**src/rtl/gshare_predictor_if.sv**
```systemverilog
// rtl/gshare_predictor_if.sv - lookup/update/status bundle between the core pipeline and the gshare predictor
interface gshare_predictor_if #(
    parameter int IDX_W = 8,
    parameter int GH_W  = 8
);
    logic             pred_valid;
    logic [31:0]      pred_pc;
    logic             pred_taken;
    logic [IDX_W-1:0] pred_idx;
    logic [GH_W-1:0]  pred_ghist;
    logic             upd_valid;
    logic [IDX_W-1:0] upd_idx;
    logic             upd_taken;
    logic             upd_mispred;
    logic [GH_W-1:0]  upd_ghist;
    logic             init_busy;

    // core side: issues lookups and resolutions
    modport master (
        output pred_valid, pred_pc, upd_valid, upd_idx, upd_taken, upd_mispred, upd_ghist,
        input  pred_taken, pred_idx, pred_ghist, init_busy
    );

    // predictor side
    modport slave (
        input  pred_valid, pred_pc, upd_valid, upd_idx, upd_taken, upd_mispred, upd_ghist,
        output pred_taken, pred_idx, pred_ghist, init_busy
    );
endinterface

```
**src/rtl/gshare_predictor.sv**
```systemverilog
// rtl/gshare_predictor.sv - gshare direction predictor with speculative history and init sweep (optional BP_BYPASS_EN forwarding)
module gshare_predictor #(
    parameter int IDX_W    = 8,
    parameter int GH_W     = 8,
    parameter int CTR_W    = 2,
    parameter int CTR_INIT = 1
) (
    input  logic               clk,
    input  logic               rst,
    gshare_predictor_if.slave  bp
);
    localparam int DEPTH = 1 << IDX_W;
    localparam logic [CTR_W-1:0] CTR_MAX    = '1;
    localparam logic [CTR_W-1:0] CTR_INIT_V = CTR_W'(CTR_INIT);
    localparam logic [IDX_W-1:0] SWEEP_LAST = '1;

    typedef enum logic {S_INIT, S_READY} state_t;

    state_t           r_state;
    logic [IDX_W-1:0] r_sweep;
    logic [GH_W-1:0]  r_spec_gh;
    logic             r_init_busy;
    logic [CTR_W-1:0] r_table [0:DEPTH-1];

    logic             w_ready;
    logic [IDX_W-1:0] w_gh_ext;
    logic [IDX_W-1:0] w_idx;
    logic [CTR_W-1:0] w_ctr_old;
    logic [CTR_W-1:0] w_ctr_next;
    logic [CTR_W-1:0] w_ctr_stored;
    logic             w_taken_raw;
    logic [GH_W-1:0]  w_gh_shift;
    logic [GH_W-1:0]  w_gh_restore;
    logic [31-IDX_W:0] w_unused_pc;

    assign w_ready     = (r_state == S_READY);
    assign w_unused_pc = {bp.pred_pc[31:IDX_W+2], bp.pred_pc[1:0]};

    // zero-extend the speculative history up to the index width
    always_comb begin
        w_gh_ext               = '0;
        w_gh_ext[GH_W-1:0]     = r_spec_gh;
    end

    assign w_idx        = bp.pred_pc[IDX_W+1:2] ^ w_gh_ext;
    assign w_ctr_stored = r_table[w_idx];

    // saturating counter step for the resolving branch
    always_comb begin
        w_ctr_old  = r_table[bp.upd_idx];
        w_ctr_next = w_ctr_old;
        if (bp.upd_taken) begin
            if (w_ctr_old != CTR_MAX) w_ctr_next = w_ctr_old + CTR_W'(1);
        end else begin
            if (w_ctr_old != '0) w_ctr_next = w_ctr_old - CTR_W'(1);
        end
    end

`ifdef BP_BYPASS_EN
    logic w_fwd;
    // a same-cycle update to the looked-up entry is forwarded to the prediction
    assign w_fwd       = w_ready && bp.upd_valid && (bp.upd_idx == w_idx);
    assign w_taken_raw = w_fwd ? w_ctr_next[CTR_W-1] : w_ctr_stored[CTR_W-1];
`else
    assign w_taken_raw = w_ctr_stored[CTR_W-1];
`endif

    // history shift on lookup and rebuild from the checkpoint on mispredict
    generate
        if (GH_W == 1) begin : g_gh1
            logic w_unused_gh;
            assign w_unused_gh  = bp.upd_ghist[0];
            assign w_gh_shift   = bp.pred_taken;
            assign w_gh_restore = bp.upd_taken;
        end else begin : g_ghn
            logic w_unused_gh;
            assign w_unused_gh  = bp.upd_ghist[GH_W-1];
            assign w_gh_shift   = {r_spec_gh[GH_W-2:0], bp.pred_taken};
            assign w_gh_restore = {bp.upd_ghist[GH_W-2:0], bp.upd_taken};
        end
    endgenerate

    assign bp.pred_taken = w_ready & w_taken_raw;
    assign bp.pred_idx   = w_idx;
    assign bp.pred_ghist = r_spec_gh;
    assign bp.init_busy  = r_init_busy;

    // INIT/READY control: sweep pointer, speculative history, busy flag
    always_ff @(posedge clk) begin
        if (rst) begin
            r_state     <= S_INIT;
            r_sweep     <= '0;
            r_spec_gh   <= '0;
            r_init_busy <= 1'b1;
        end else begin
            case (r_state)
                S_INIT: begin
                    r_sweep <= r_sweep + IDX_W'(1);
                    if (r_sweep == SWEEP_LAST) begin
                        r_state     <= S_READY;
                        r_init_busy <= 1'b0;
                    end
                end
                S_READY: begin
                    // the lookup sharing a cycle with a mispredict is on the flushed path
                    if (bp.upd_valid && bp.upd_mispred) r_spec_gh <= w_gh_restore;
                    else if (bp.pred_valid)             r_spec_gh <= w_gh_shift;
                end
                default: r_state <= S_INIT;
            endcase
        end
    end

    // counter storage: written only by the sweep or by resolved branches
    always_ff @(posedge clk) begin
        if (!rst) begin
            if (r_state == S_INIT)  r_table[r_sweep]     <= CTR_INIT_V;
            else if (bp.upd_valid)  r_table[bp.upd_idx]  <= w_ctr_next;
        end
    end
endmodule

```
**src/flat_wrapper.sv**
```systemverilog
// flat-port wrapper written by rule: the top's interface ports become plain ports
module gshare_predictor_flat 
#(
    parameter int IDX_W    = 8,
    parameter int GH_W     = 8,
    parameter int CTR_W    = 2,
    parameter int CTR_INIT = 1
)
  (clk, rst, bp_pred_valid, bp_pred_pc, bp_upd_valid, bp_upd_idx, bp_upd_taken, bp_upd_mispred, bp_upd_ghist, bp_pred_taken, bp_pred_idx, bp_pred_ghist, bp_init_busy);
  gshare_predictor_if #(.IDX_W(IDX_W), .GH_W(GH_W)) bp_i ();
  input  logic clk;
  input  logic rst;
  input wire logic [$bits(bp_i.pred_valid)-1:0] bp_pred_valid;
  input wire logic [$bits(bp_i.pred_pc)-1:0] bp_pred_pc;
  input wire logic [$bits(bp_i.upd_valid)-1:0] bp_upd_valid;
  input wire logic [$bits(bp_i.upd_idx)-1:0] bp_upd_idx;
  input wire logic [$bits(bp_i.upd_taken)-1:0] bp_upd_taken;
  input wire logic [$bits(bp_i.upd_mispred)-1:0] bp_upd_mispred;
  input wire logic [$bits(bp_i.upd_ghist)-1:0] bp_upd_ghist;
  output wire logic [$bits(bp_i.pred_taken)-1:0] bp_pred_taken;
  output wire logic [$bits(bp_i.pred_idx)-1:0] bp_pred_idx;
  output wire logic [$bits(bp_i.pred_ghist)-1:0] bp_pred_ghist;
  output wire logic [$bits(bp_i.init_busy)-1:0] bp_init_busy;
  assign bp_i.pred_valid = bp_pred_valid;
  assign bp_i.pred_pc = bp_pred_pc;
  assign bp_i.upd_valid = bp_upd_valid;
  assign bp_i.upd_idx = bp_upd_idx;
  assign bp_i.upd_taken = bp_upd_taken;
  assign bp_i.upd_mispred = bp_upd_mispred;
  assign bp_i.upd_ghist = bp_upd_ghist;
  assign bp_pred_taken = bp_i.pred_taken;
  assign bp_pred_idx = bp_i.pred_idx;
  assign bp_pred_ghist = bp_i.pred_ghist;
  assign bp_init_busy = bp_i.init_busy;
  gshare_predictor #(.IDX_W(IDX_W), .GH_W(GH_W), .CTR_W(CTR_W), .CTR_INIT(CTR_INIT)) u_core (.clk(clk), .rst(rst), .bp(bp_i));
endmodule
```
**config.mk**
```make
export PLATFORM = asap7
export DESIGN_NAME = gshare_predictor_flat
export DESIGN_NICKNAME = d
export VERILOG_FILES = /design/src/rtl/gshare_predictor_if.sv /design/src/rtl/gshare_predictor.sv /design/src/flat_wrapper.sv
export SDC_FILE = /design/constraint.sdc
export NUM_CORES = 1
export LEC_CHECK = 0
export ABC_AREA = 1
export ABC_CLOCK_PERIOD_IN_PS = 380
export CAP_MARGIN = 10
export CELL_PAD_IN_SITES_DETAIL_PLACEMENT = 1
export CELL_PAD_IN_SITES_GLOBAL_PLACEMENT = 2
export CORE_MARGIN = 1.2
export CORE_UTILIZATION = 39
export CORNER = TC
export CTS_BUF_LIST = BUFx8_ASAP7_75t_R
export CTS_CLUSTER_DIAMETER = 20
export DETAILED_ROUTE_END_ITERATION = 12
export DONT_BUFFER_PORTS = 1
export HOLD_SLACK_MARGIN = 6.0
export PLACE_DENSITY_LB_ADDON = 0.3
export SLEW_MARGIN = 15
export SYNTH_ARGS = -nofsm -noshare
export SYNTH_HDL_FRONTEND = slang
export SYNTH_SLANG_ARGS = --single-unit
```
**constraint.sdc**
```tcl
# times in ps, capacitances in fF
create_clock -name clk -period 380 [get_ports clk]
set_input_delay 38 -clock clk [delete_from_list [all_inputs] [get_ports clk]]
set_output_delay 38 -clock clk [all_outputs]
set_load 1 [all_outputs]
```
==> results of run 1 <==
path summary, 6_finish.rpt:
check	endpoint	slack, ps
worst max-delay path	bp_pred_taken	-107
worst min-delay path	u_core.bp.pred_ghist[6]	18
worst max register to register	u_core.r_table[92][0]	-44
worst min register to register	u_core.r_table[177][0]	66
per-layer routing:
metal,vias to the layer above,track usage,part of all wire
M1,13890,-,-
M4,217,0.02042,0.073
M7,-,0,0
M2,21120,0.2832,0.41
M5,0,0.01698,0.019
M3,1422,0.2481,0.50
M6,0,0,0
state kept, by name, indices dropped and copies added (netlist names):
signal and cells:
u_core.bp.pred_ghist 8, u_core.r_sweep 8, u_core.r_state 1, u_core.r_table 512, u_core.bp.init_busy 1
cell usage in the layout, fill, tap and decap left out, types with 32 or more instances in the layout:
| cell type | netlist | routed |
|---|---|---|
| NOR2x1 | 767 | 766 |
| AOI21x1 | 686 | 686 |
| INVx1 | 556 | 574 |
| DFFHQNx1 | 530 | 530 |
| AND2x2 | 346 | 326 |
| OAI21x1 | 323 | 323 |
| BUFx3 | 32 | 318 |
| AO21x1 | 246 | 246 |
| OA21x2 | 170 | 170 |
| NAND2x1 | 131 | 131 |
| BUFx12f | 49 | 124 |
| BUFx6f | 14 | 101 |
| BUFx8 | 0 | 99 |
| BUFx2 | 138 | 32 |
synthesized netlist by cell type (2+ instances only):
cell      count
XOR2x2        3
OR3x1         5
OAI21x1     323
BUFx2       138
BUFx12f      49
AND2x2      346
INVx1       556
OA21x2      170
AND3x1       17
NAND2x1     131
AO21x1      246
AOI211x1     31
XNOR2x2       6
DFFHQNx1    530
BUFx6f       14
BUFx4        11
BUFx4f        7
OAI22x1      15
NOR2x2        2
BUFx3        32
AOI21x1     686
INVx2         2
NOR2x1      767
logic make-up after synthesis:
logic type	share of synthesized area
buffers and inverters	0.1117
AND/OR/NAND/NOR	0.2293
AO/OA/AOI/OAI	0.3379
flip-flops	0.3181
XOR/XNOR	0.002971
where the power goes:
group / total, mW / switching [mW] / internal [mW] / leakage [nW]
Clock: 1.55 / 0.666 / 0.885 / 24.6
Sequential: 1.69 / 0.00794 / 1.68 / 116
Combinational: 0.457 / 0.260 / 0.196 / 471
Total: 3.70 / 0.934 / 2.76 / 612
what timing repair did:
| item | in CTS | in global routing |
|---|---|---|
| hold buffers | 32 | 0 |
| gates cloned | 37 | 12 |
| pin swaps | 45 | 71 |
| endpoints found under the hold margin | 19 | 0 |
| gates resized for setup | 244 | 108 |
| setup buffers | 35 | 32 |
| setup endpoints to repair | 507 | 514 |
critical path, delay by kind of cell, from the launching register on:
kind / cells / cell delay, ps
XOR/XNOR: 1 / 47
AO/OA/AOI/OAI: 7 / 134
AND/OR/NAND/NOR: 2 / 28
flip-flops: 1 / 55
buffers and inverters: 3 / 72
final cells by class:
| cell class | count | area share |
|---|---|---|
| Multi-Input combinational cell | 2751 | 0.4912 |
| Sequential cell | 530 | 0.2728 |
| Timing Repair Buffer | 589 | 0.1419 |
| Inverter | 558 | 0.04401 |
| Clock buffer | 98 | 0.03027 |
| Tap cell | 326 | 0.01678 |
| Clock inverter | 34 | 0.002986 |
metrics by stage:
stage | util | worst slack, ps | hold slack [ps] | cells | total power [mW]
after floorplan | - | -3.126 | 54.01 | 4091 | 2.088
after global placement | 0.4171 | -129.6 | 36.76 | 4625 | 2.167
after detailed placement | 0.4171 | -130.2 | 36.66 | 4625 | 2.169
after CTS | 0.4525 | -109.8 | 6.194 | 4861 | 3.691
after global routing | 0.4584 | -125.4 | 9.792 | 4886 | 3.790
final | 0.4584 | -107.1 | 17.65 | 4886 | 3.699
==> impl_metrics.env, run 1 <==
export IMPL_grt_first_pass_wirelength_um=20400
export IMPL_min_period_over_period=1.282
export IMPL_layout_area_overhead_vs_synth_pct=16.60
export IMPL_violations="negative setup slack"
export IMPL_ir_drop_v=0.002133
export IMPL_htreeDepth=3
export IMPL_p_per_area_mw_per_mm2=6531
export IMPL_fin_area_um2=566.5
export IMPL_cts_buffer_depth=3
export IMPL_worst_path_max_delay_cell="DFFHQNx1"
export IMPL_crit_required_ps=342
export IMPL_ys_flop_type="DFFHQNx1"
export IMPL_row_count=130
export IMPL_gp_congestion=0.5786
export IMPL_period_needed_ps=487.1
export IMPL_multiInputGateArea_um2=278.2
export IMPL_rr_worst_depth=17
export IMPL_worst_slack_ps=-107.1
export IMPL_cap_violations=0
export IMPL_synth_seq_cells=530
export IMPL_critPathMaxStageDelay_ps=55
export IMPL_cts_root_buf="BUFx8"
export IMPL_nets=4557
export IMPL_via_count=36650
export IMPL_finClkSkew_ps=7.391
export IMPL_worst_setup_path_start_kind="flip-flop"
export IMPL_crit_type="flip-flop to primary output"
export IMPL_power_leakage_nw=611.7
export IMPL_num_antenna_cells=0
export IMPL_fin_setup_tns_ps=-27562
export IMPL_whs_path_depth=4
export IMPL_gr_total_overflow=0
export IMPL_synth_area_um2=485.8
export IMPL_path_max_fanout=7
export IMPL_clock_latency_ps=95
export IMPL_worst_hold_startpoint="bp_pred_valid"
export IMPL_ios=72
export IMPL_arrival_ps=449
export IMPL_drt_first_pass_iters=5
export IMPL_endpoint_kind="primary output"
export IMPL_cts_buffers=73
export IMPL_synthTopCellsByArea="DFFHQNx1, AOI21x1, NOR2x1, OAI21x1, AND2x2"
export IMPL_gr_usage_all_layers=0.1178
export IMPL_synth_seq_area_share=0.3181
export IMPL_startpoint="u_core.bp.pred_ghist[0]"
export IMPL_synth_top_area_frac=0.3181
export IMPL_clock_fmax_ghz=2.053
export IMPL_grt_max_degree=141
export IMPL_die_area_mm2=0.001421
export IMPL_core_mm2=0.001236
export IMPL_syn_nets=4145
export IMPL_synth_avg_cell_area_um2=0.1188
export IMPL_wirelength_m2_um=5884
export IMPL_port_buffers=0
export IMPL_worst_pin_slew_ps=306.4
export IMPL_dp_final_hpwl_um=9273
export IMPL_drt_initial_drc_count=437
export IMPL_cts_tree="done"
export IMPL_status="finished with violations"
export IMPL_wl_m4_um=1053
export IMPL_place_area_um2=515.4
export IMPL_synthDistinctLibCells=27
export IMPL_yosysWarnings=1
export IMPL_synthArstFlopShare=0
export IMPL_netlist_instances=4091
export IMPL_hold_path_class="input port to flip-flop"
export IMPL_drc=0
export IMPL_start_util=0.3931
export IMPL_drtAntennaViolNets=0
export IMPL_m3_length_um=7169
export IMPL_grt_pass1_vias=33400
export IMPL_timing_rr_start="u_core.r_table[111][1]"
export IMPL_rsz0062_at_grt="true"
export IMPL_crit_chain="XOR2x2, BUFx12f, BUFx12f, BUFx4f, NOR2x1, AOI211x1, NOR2x1, OAI21x1, AOI21x1, OAI21x1, AOI21x1, OAI21x1, AOI21x1"
export IMPL_die_width_um=37.69
export IMPL_path_clk_slew_ps=15
export IMPL_relSlewSlack=0.04260
export IMPL_cts_num_sinks=530
export IMPL_drive_above_1_share=0.2706
export IMPL_hold_viol=0
export IMPL_wl_um=14390
export IMPL_finalSetupViolCount=514
export IMPL_viasPerCell=7.500
export IMPL_yosys_area_top_type="DFFHQNx1"
export IMPL_wl_per_cell_um=2.944
export IMPL_final_max_slew_viol_count=0
export IMPL_fill_cells=8217
export IMPL_dieHeight_um=37.69
export IMPL_seqCellArea_um2=154.5
(Power assumes the default switching activity.)
==> run 2, diff against run 1 <==
Settings changed: ABC_CLOCK_PERIOD_IN_PS 380 to 570, CORE_UTILIZATION 39 to 46.
Clock period 380 ps to 570 ps, I/O delays scaled along.
==> impl_metrics.env, run 2 (synthesis results as in run 1) <==
export IMPL_status="complete, no violations"
export IMPL_hold_slack_ps=16.36
export IMPL_period_needed_ps=553.4
export IMPL_start_util=0.4659
export IMPL_die_area_mm2=0.001218
export IMPL_arrival_ps=635
export IMPL_cts_root_buf="BUFx8"
export IMPL_hold_viol=0
export IMPL_die_width_um=34.90
export IMPL_drive_above_1_share=0.1865
export IMPL_regMostFlops="u_core.r_table"
export IMPL_critPathMaxStageDelay_ps=47
export IMPL_worst_pin_slew_ps=292.4
export IMPL_grt_pass1_vias=31060
export IMPL_clock_latency_ps=95
export IMPL_ios=72
export IMPL_port_buffers=0
export IMPL_gr_total_overflow=0
export IMPL_drc=0
export IMPL_crit_chain="BUFx24, BUFx24, INVx6, BUFx24, NAND2x1, AOI21x1, AOI21x1, OAI21x1, NOR2x1, NOR2x1, OAI21x1, AOI21x1, OAI21x1, AND2x2, OAI21x1, NAND2x2, BUFx24, AOI21x1"
export IMPL_cap_violations=0
export IMPL_min_period_over_period=0.9709
export IMPL_gp_congestion=0.5681
export IMPL_clock_fmax_ghz=1.807
export IMPL_fin_setup_tns_ps=0
export IMPL_layout_area_overhead_vs_synth_pct=2.614
export IMPL_row_count=119
export IMPL_wl_um=12630
export IMPL_ir_drop_v=0.002920
export IMPL_final_common_cell="NOR2x1"
export IMPL_critical_path_buf_inv_count=5
export IMPL_p_total_mw=2.320
export IMPL_cts_buffers=70
export IMPL_hold_path_class="input port to flip-flop"
export IMPL_relSlewSlack=0.08636
export IMPL_p_per_area_mw_per_mm2=4654
export IMPL_final_cell_mix="NOR2x1, AOI21x1, INVx1, DFFHQNx1, AND2x2"
export IMPL_core_mm2=0.001043
export IMPL_drt_initial_drc_count=334
export IMPL_path_clk_slew_ps=15
export IMPL_cts_buffer_depth=3
export IMPL_nets=4107
export IMPL_crit_required_ps=652
export IMPL_gr_usage_all_layers=0.1216
export IMPL_final_max_slew_viol_count=0
export IMPL_cts_tree="done"
export IMPL_rsz0062_at_grt="false"
export IMPL_worst_path_max_delay_cell="BUFx24"
export IMPL_drt_first_pass_iters=3
export IMPL_largest_reg_flops=512
export IMPL_endpoint_kind="flip-flop"
export IMPL_finalSetupViolCount=0
export IMPL_drtAntennaViolNets=0
export IMPL_utilization=0.4781
export IMPL_cts_num_sinks=530
export IMPL_wl_per_cell_um=2.873
export IMPL_path_max_fanout=132
export IMPL_fill_cells=7223
export IMPL_crit_type="input port to flip-flop"
export IMPL_grt_first_pass_wirelength_um=18290
export IMPL_viasPerCell=7.789
export IMPL_dp_final_hpwl_um=7685
export IMPL_grt_max_degree=273
export IMPL_dieHeight_um=34.90
export IMPL_htreeDepth=3
export IMPL_worst_setup_path_start_kind="input port"
export IMPL_finClkSkew_ps=7.876
export IMPL_path_delay_family="buffers and inverters"
export IMPL_via_count=34230
export IMPL_num_antenna_cells=0
export IMPL_power_leakage_nw=453.4
run 2: cell count changes in the layout (fill, tap and decap cells not counted), sizes merged:
| cell | change |
|---|---|
| BUF | -461 |
| CKINVDC | -1 |
| INV | -1 |
run 2: cell type report:
class / instances / area [um2] / area share
clock inverter: 32 / 1.545 / 0.003100
timing repair buffer: 142 / 17.45 / 0.03501
tap: 298 / 8.690 / 0.01743
multi-input combinational: 2751 / 277.0 / 0.5557
sequential: 530 / 154.5 / 0.3100
inverter: 558 / 24.57 / 0.04928
clock buffer: 84 / 14.70 / 0.02948
run 2: worst register-to-register path, stage by stage (launching register included):
cell and delay, ps:
DFFHQNx1 70, INVx1 32, AND3x1 28, BUFx3 36
NAND2x1 20, OA21x2 33, INVx1 12, OR3x1 43
NOR2x1 52, BUFx6f 45, AND2x2 50, NOR2x1 16
AOI21x1 14
run 2: final timing paths:
check                             start  cells after the start                     end  slack, ps
setup / recovery          bp_upd_idx[0]                     18  u_core.r_table[169][1]         17
hold reg to reg   u_core.r_table[19][0]                      3   u_core.r_table[19][0]         66
hold / removal                      rst                      3     u_core.bp.init_busy         16
setup reg to reg         u_core.r_state                     12  u_core.r_table[101][0]        104
run 2: timing repair:
| action | 4_1_cts | 5_1_grt |
|---|---|---|
| gates cloned | 0 | 3 |
| hold buffers | 17 | 0 |
| hold endpoints to repair | 18 | 0 |
| setup buffers | 4 | 0 |
| endpoints found under the setup margin | 1 | 513 |
| gates resized for setup | 0 | 1 |
| pin swaps | 1 | 0 |
run 2: per-stage QoR:
stage	setup slack [ps]	area, um2	cells
finish	16.58	498.5	4395
global route	1.533	498.5	4395
CTS	14.69	496.7	4390
detailed placement	23.72	478.8	4253
global placement	2.915	478.8	4253
floorplan	167.9	485.8	4091
run 2: per-layer routing:
metal	GRT usage	up-vias	wire [um]
M5	0.01940	0	228
M7	0	-	0
M2	0.2844	19700	5006
M1	-	12970	-
M4	0.02173	172	970
M6	0	0	0
M3	0.2612	1385	6423
run 2: report_power, final:
group	leakage, nW	total (mW)	switching [mW]	internal [mW]
Combinational	316	0.262	0.160	0.101
Sequential	116	1.13	0.00629	1.12
Clock	21.1	0.929	0.421	0.508
==> run 3, diff against run 2 <==
Settings changed: GPL_TIMING_DRIVEN from default to 0.
==> impl_metrics.env, run 3 (synthesis results as in run 1) <==
export IMPL_stdcell_count=4524
export IMPL_period_needed_ps=565.4
export IMPL_core_mm2=0.001043
export IMPL_gp_congestion=0.6724
export IMPL_viasPerCell=8.769
export IMPL_die_area_mm2=0.001218
export IMPL_ios=72
export IMPL_arrival_ps=508
export IMPL_whs_endpoint="u_core.bp.pred_ghist[7]"
export IMPL_crit_chain="XNOR2x2, BUFx2, INVx1, AOI21x1, OAI21x1, AOI21x1, OAI21x1, AOI21x1"
export IMPL_row_count=119
export IMPL_min_period_over_period=0.9920
export IMPL_gr_total_overflow=0
export IMPL_cts_buffers=70
export IMPL_relSlewSlack=0.3878
export IMPL_cp_depth=8
export IMPL_worst_setup_path_start_kind="flip-flop"
export IMPL_dp_cells=4389
export IMPL_num_antenna_cells=0
export IMPL_wl_per_cell_um=4.390
export IMPL_timing_rr_start="u_core.r_state"
export IMPL_gr_usage_all_layers=0.1888
export IMPL_cpMostUsedCell="AOI21x1"
export IMPL_die_width_um=34.90
export IMPL_drive_above_1_share=0.2118
export IMPL_path_max_fanout=10
export IMPL_wl_um=19860
export IMPL_final_max_slew_viol_count=0
export IMPL_largest_reg_flops=512
export IMPL_p_per_area_mw_per_mm2=4727
export IMPL_worst_hold_startpoint="bp_pred_valid"
export IMPL_timing_rr_end="u_core.r_table[160][1]"
export IMPL_whs_path_depth=3
export IMPL_htreeDepth=3
export IMPL_cap_violations=0
export IMPL_fin_setup_tns_ps=0
export IMPL_final_cell_mix="NOR2x1, AOI21x1, INVx1, DFFHQNx1, AND2x2"
export IMPL_crit_type="flip-flop to primary output"
export IMPL_via_count=39670
export IMPL_hold_path_class="input port to flip-flop"
export IMPL_rr_worst_depth=12
export IMPL_dieHeight_um=34.90
export IMPL_cts_buffer_depth=3
export IMPL_drt_initial_drc_count=703
export IMPL_drc=0
export IMPL_dp_final_hpwl_um=13110
export IMPL_critPathMaxStageDelay_ps=114
export IMPL_grt_pass1_vias=32560
export IMPL_crit_required_ps=513
export IMPL_start_util=0.4659
export IMPL_grt_max_degree=12
export IMPL_fin_area_um2=512.8
export IMPL_hold_viol=0
export IMPL_path_delay_family="buffers and inverters"
export IMPL_reg2reg_slack_ps=36
export IMPL_layout_area_overhead_vs_synth_pct=5.558
export IMPL_port_buffers=0
export IMPL_clock_fmax_ghz=1.769
export IMPL_drtAntennaViolNets=0
export IMPL_status="complete, no violations"
export IMPL_clock_latency_ps=99
export IMPL_regMostFlops="u_core.r_table"
export IMPL_seqCellArea_um2=154.5
export IMPL_fill_cells=7326
export IMPL_cts_tree="done"
export IMPL_critical_path_buf_inv_count=2
export IMPL_power_leakage_nw=483.6
export IMPL_cts_root_buf="BUFx8"
export IMPL_grt_first_pass_wirelength_um=25620
export IMPL_nets=4236
export IMPL_finalSetupViolCount=0
export IMPL_finClkSkew_ps=8.626
export IMPL_place_area_um2=494.5
export IMPL_drt_first_pass_iters=4
export IMPL_worst_path_max_delay_cell="INVx1"
export IMPL_cts_num_sinks=530
export IMPL_multiInputGateArea_um2=277.0
export IMPL_path_clk_slew_ps=16
export IMPL_endpoint_kind="primary output"
export IMPL_worst_pin_slew_ps=195.9
export IMPL_final_common_cell="NOR2x1"
export IMPL_ir_drop_v=0.003094
-- run 3: cell count changes in the layout (fill, tap and decap cells not counted), sizes merged --
cell	previous run	this run
BUF	226	358
INV	590	587
-- run 3: final cells by class --
type / count / share of cell area
Buffer: 251 / 0.05848
Clock buffer: 87 / 0.02968
Clock inverter: 29 / 0.002701
Inverter: 558 / 0.04771
Multi-Input combinational cell: 2751 / 0.5402
Sequential cell: 530 / 0.3014
Tap cell: 298 / 0.01694
Timing Repair Buffer: 20 / 0.002928
-- run 3: stage by stage --
stage               hold WS, ps  utilization  setup slack (ps)  power, mW
global route              12.02       0.4918           -0.3459      2.457
CTS                       10.31       0.4915             3.332      2.403
finish                    16.53       0.4918             4.561      2.424
floorplan                 63.80            -             167.9      1.392
global placement          64.95       0.4742             19.97      1.484
detailed placement        65.53       0.4742             17.90      1.485
-- run 3: how the worst max path moves through the flow --
stage                                  startpoint                     end  slack (ps)
after floorplan                               rst  u_core.r_table[100][1]         168
after global placement              bp_upd_idx[4]  u_core.r_table[116][0]          20
after detailed placement            bp_upd_idx[4]  u_core.r_table[114][0]          18
after CTS                 u_core.bp.pred_ghist[3]           bp_pred_taken           3
after global routing      u_core.bp.pred_ghist[0]           bp_pred_taken        -0.3
final                     u_core.bp.pred_ghist[4]           bp_pred_taken           5
-- run 3: metal layers --
layer	global-route usage	wire length [um]
M2	0.4147	6799
M3	0.3688	9114
M4	0.08010	2868
M5	0.05684	965
M6	0.002454	39
M7	0.004995	71
-- run 3: tightest hold or removal path, stage by stage --
cell    delay [ps]
OA21x2          30
OA21x2          26
OA21x2          15
-- run 3: repair_timing --
action | CTS | global route
endpoints found under the hold margin | 14 | 0
pin swaps | 0 | 0
setup buffers | 0 | 3
hold buffers | 17 | 0
endpoints found under the setup margin | 1 | 1
gates resized for setup | 8 | 8
-- run 3: report_power, final --
group          internal (mW)  switching, mW  leakage (nW)  total [mW]
clock network          0.524          0.434          21.7       0.958
logic                  0.103          0.234           346       0.338
registers               1.12        0.00660           116        1.13
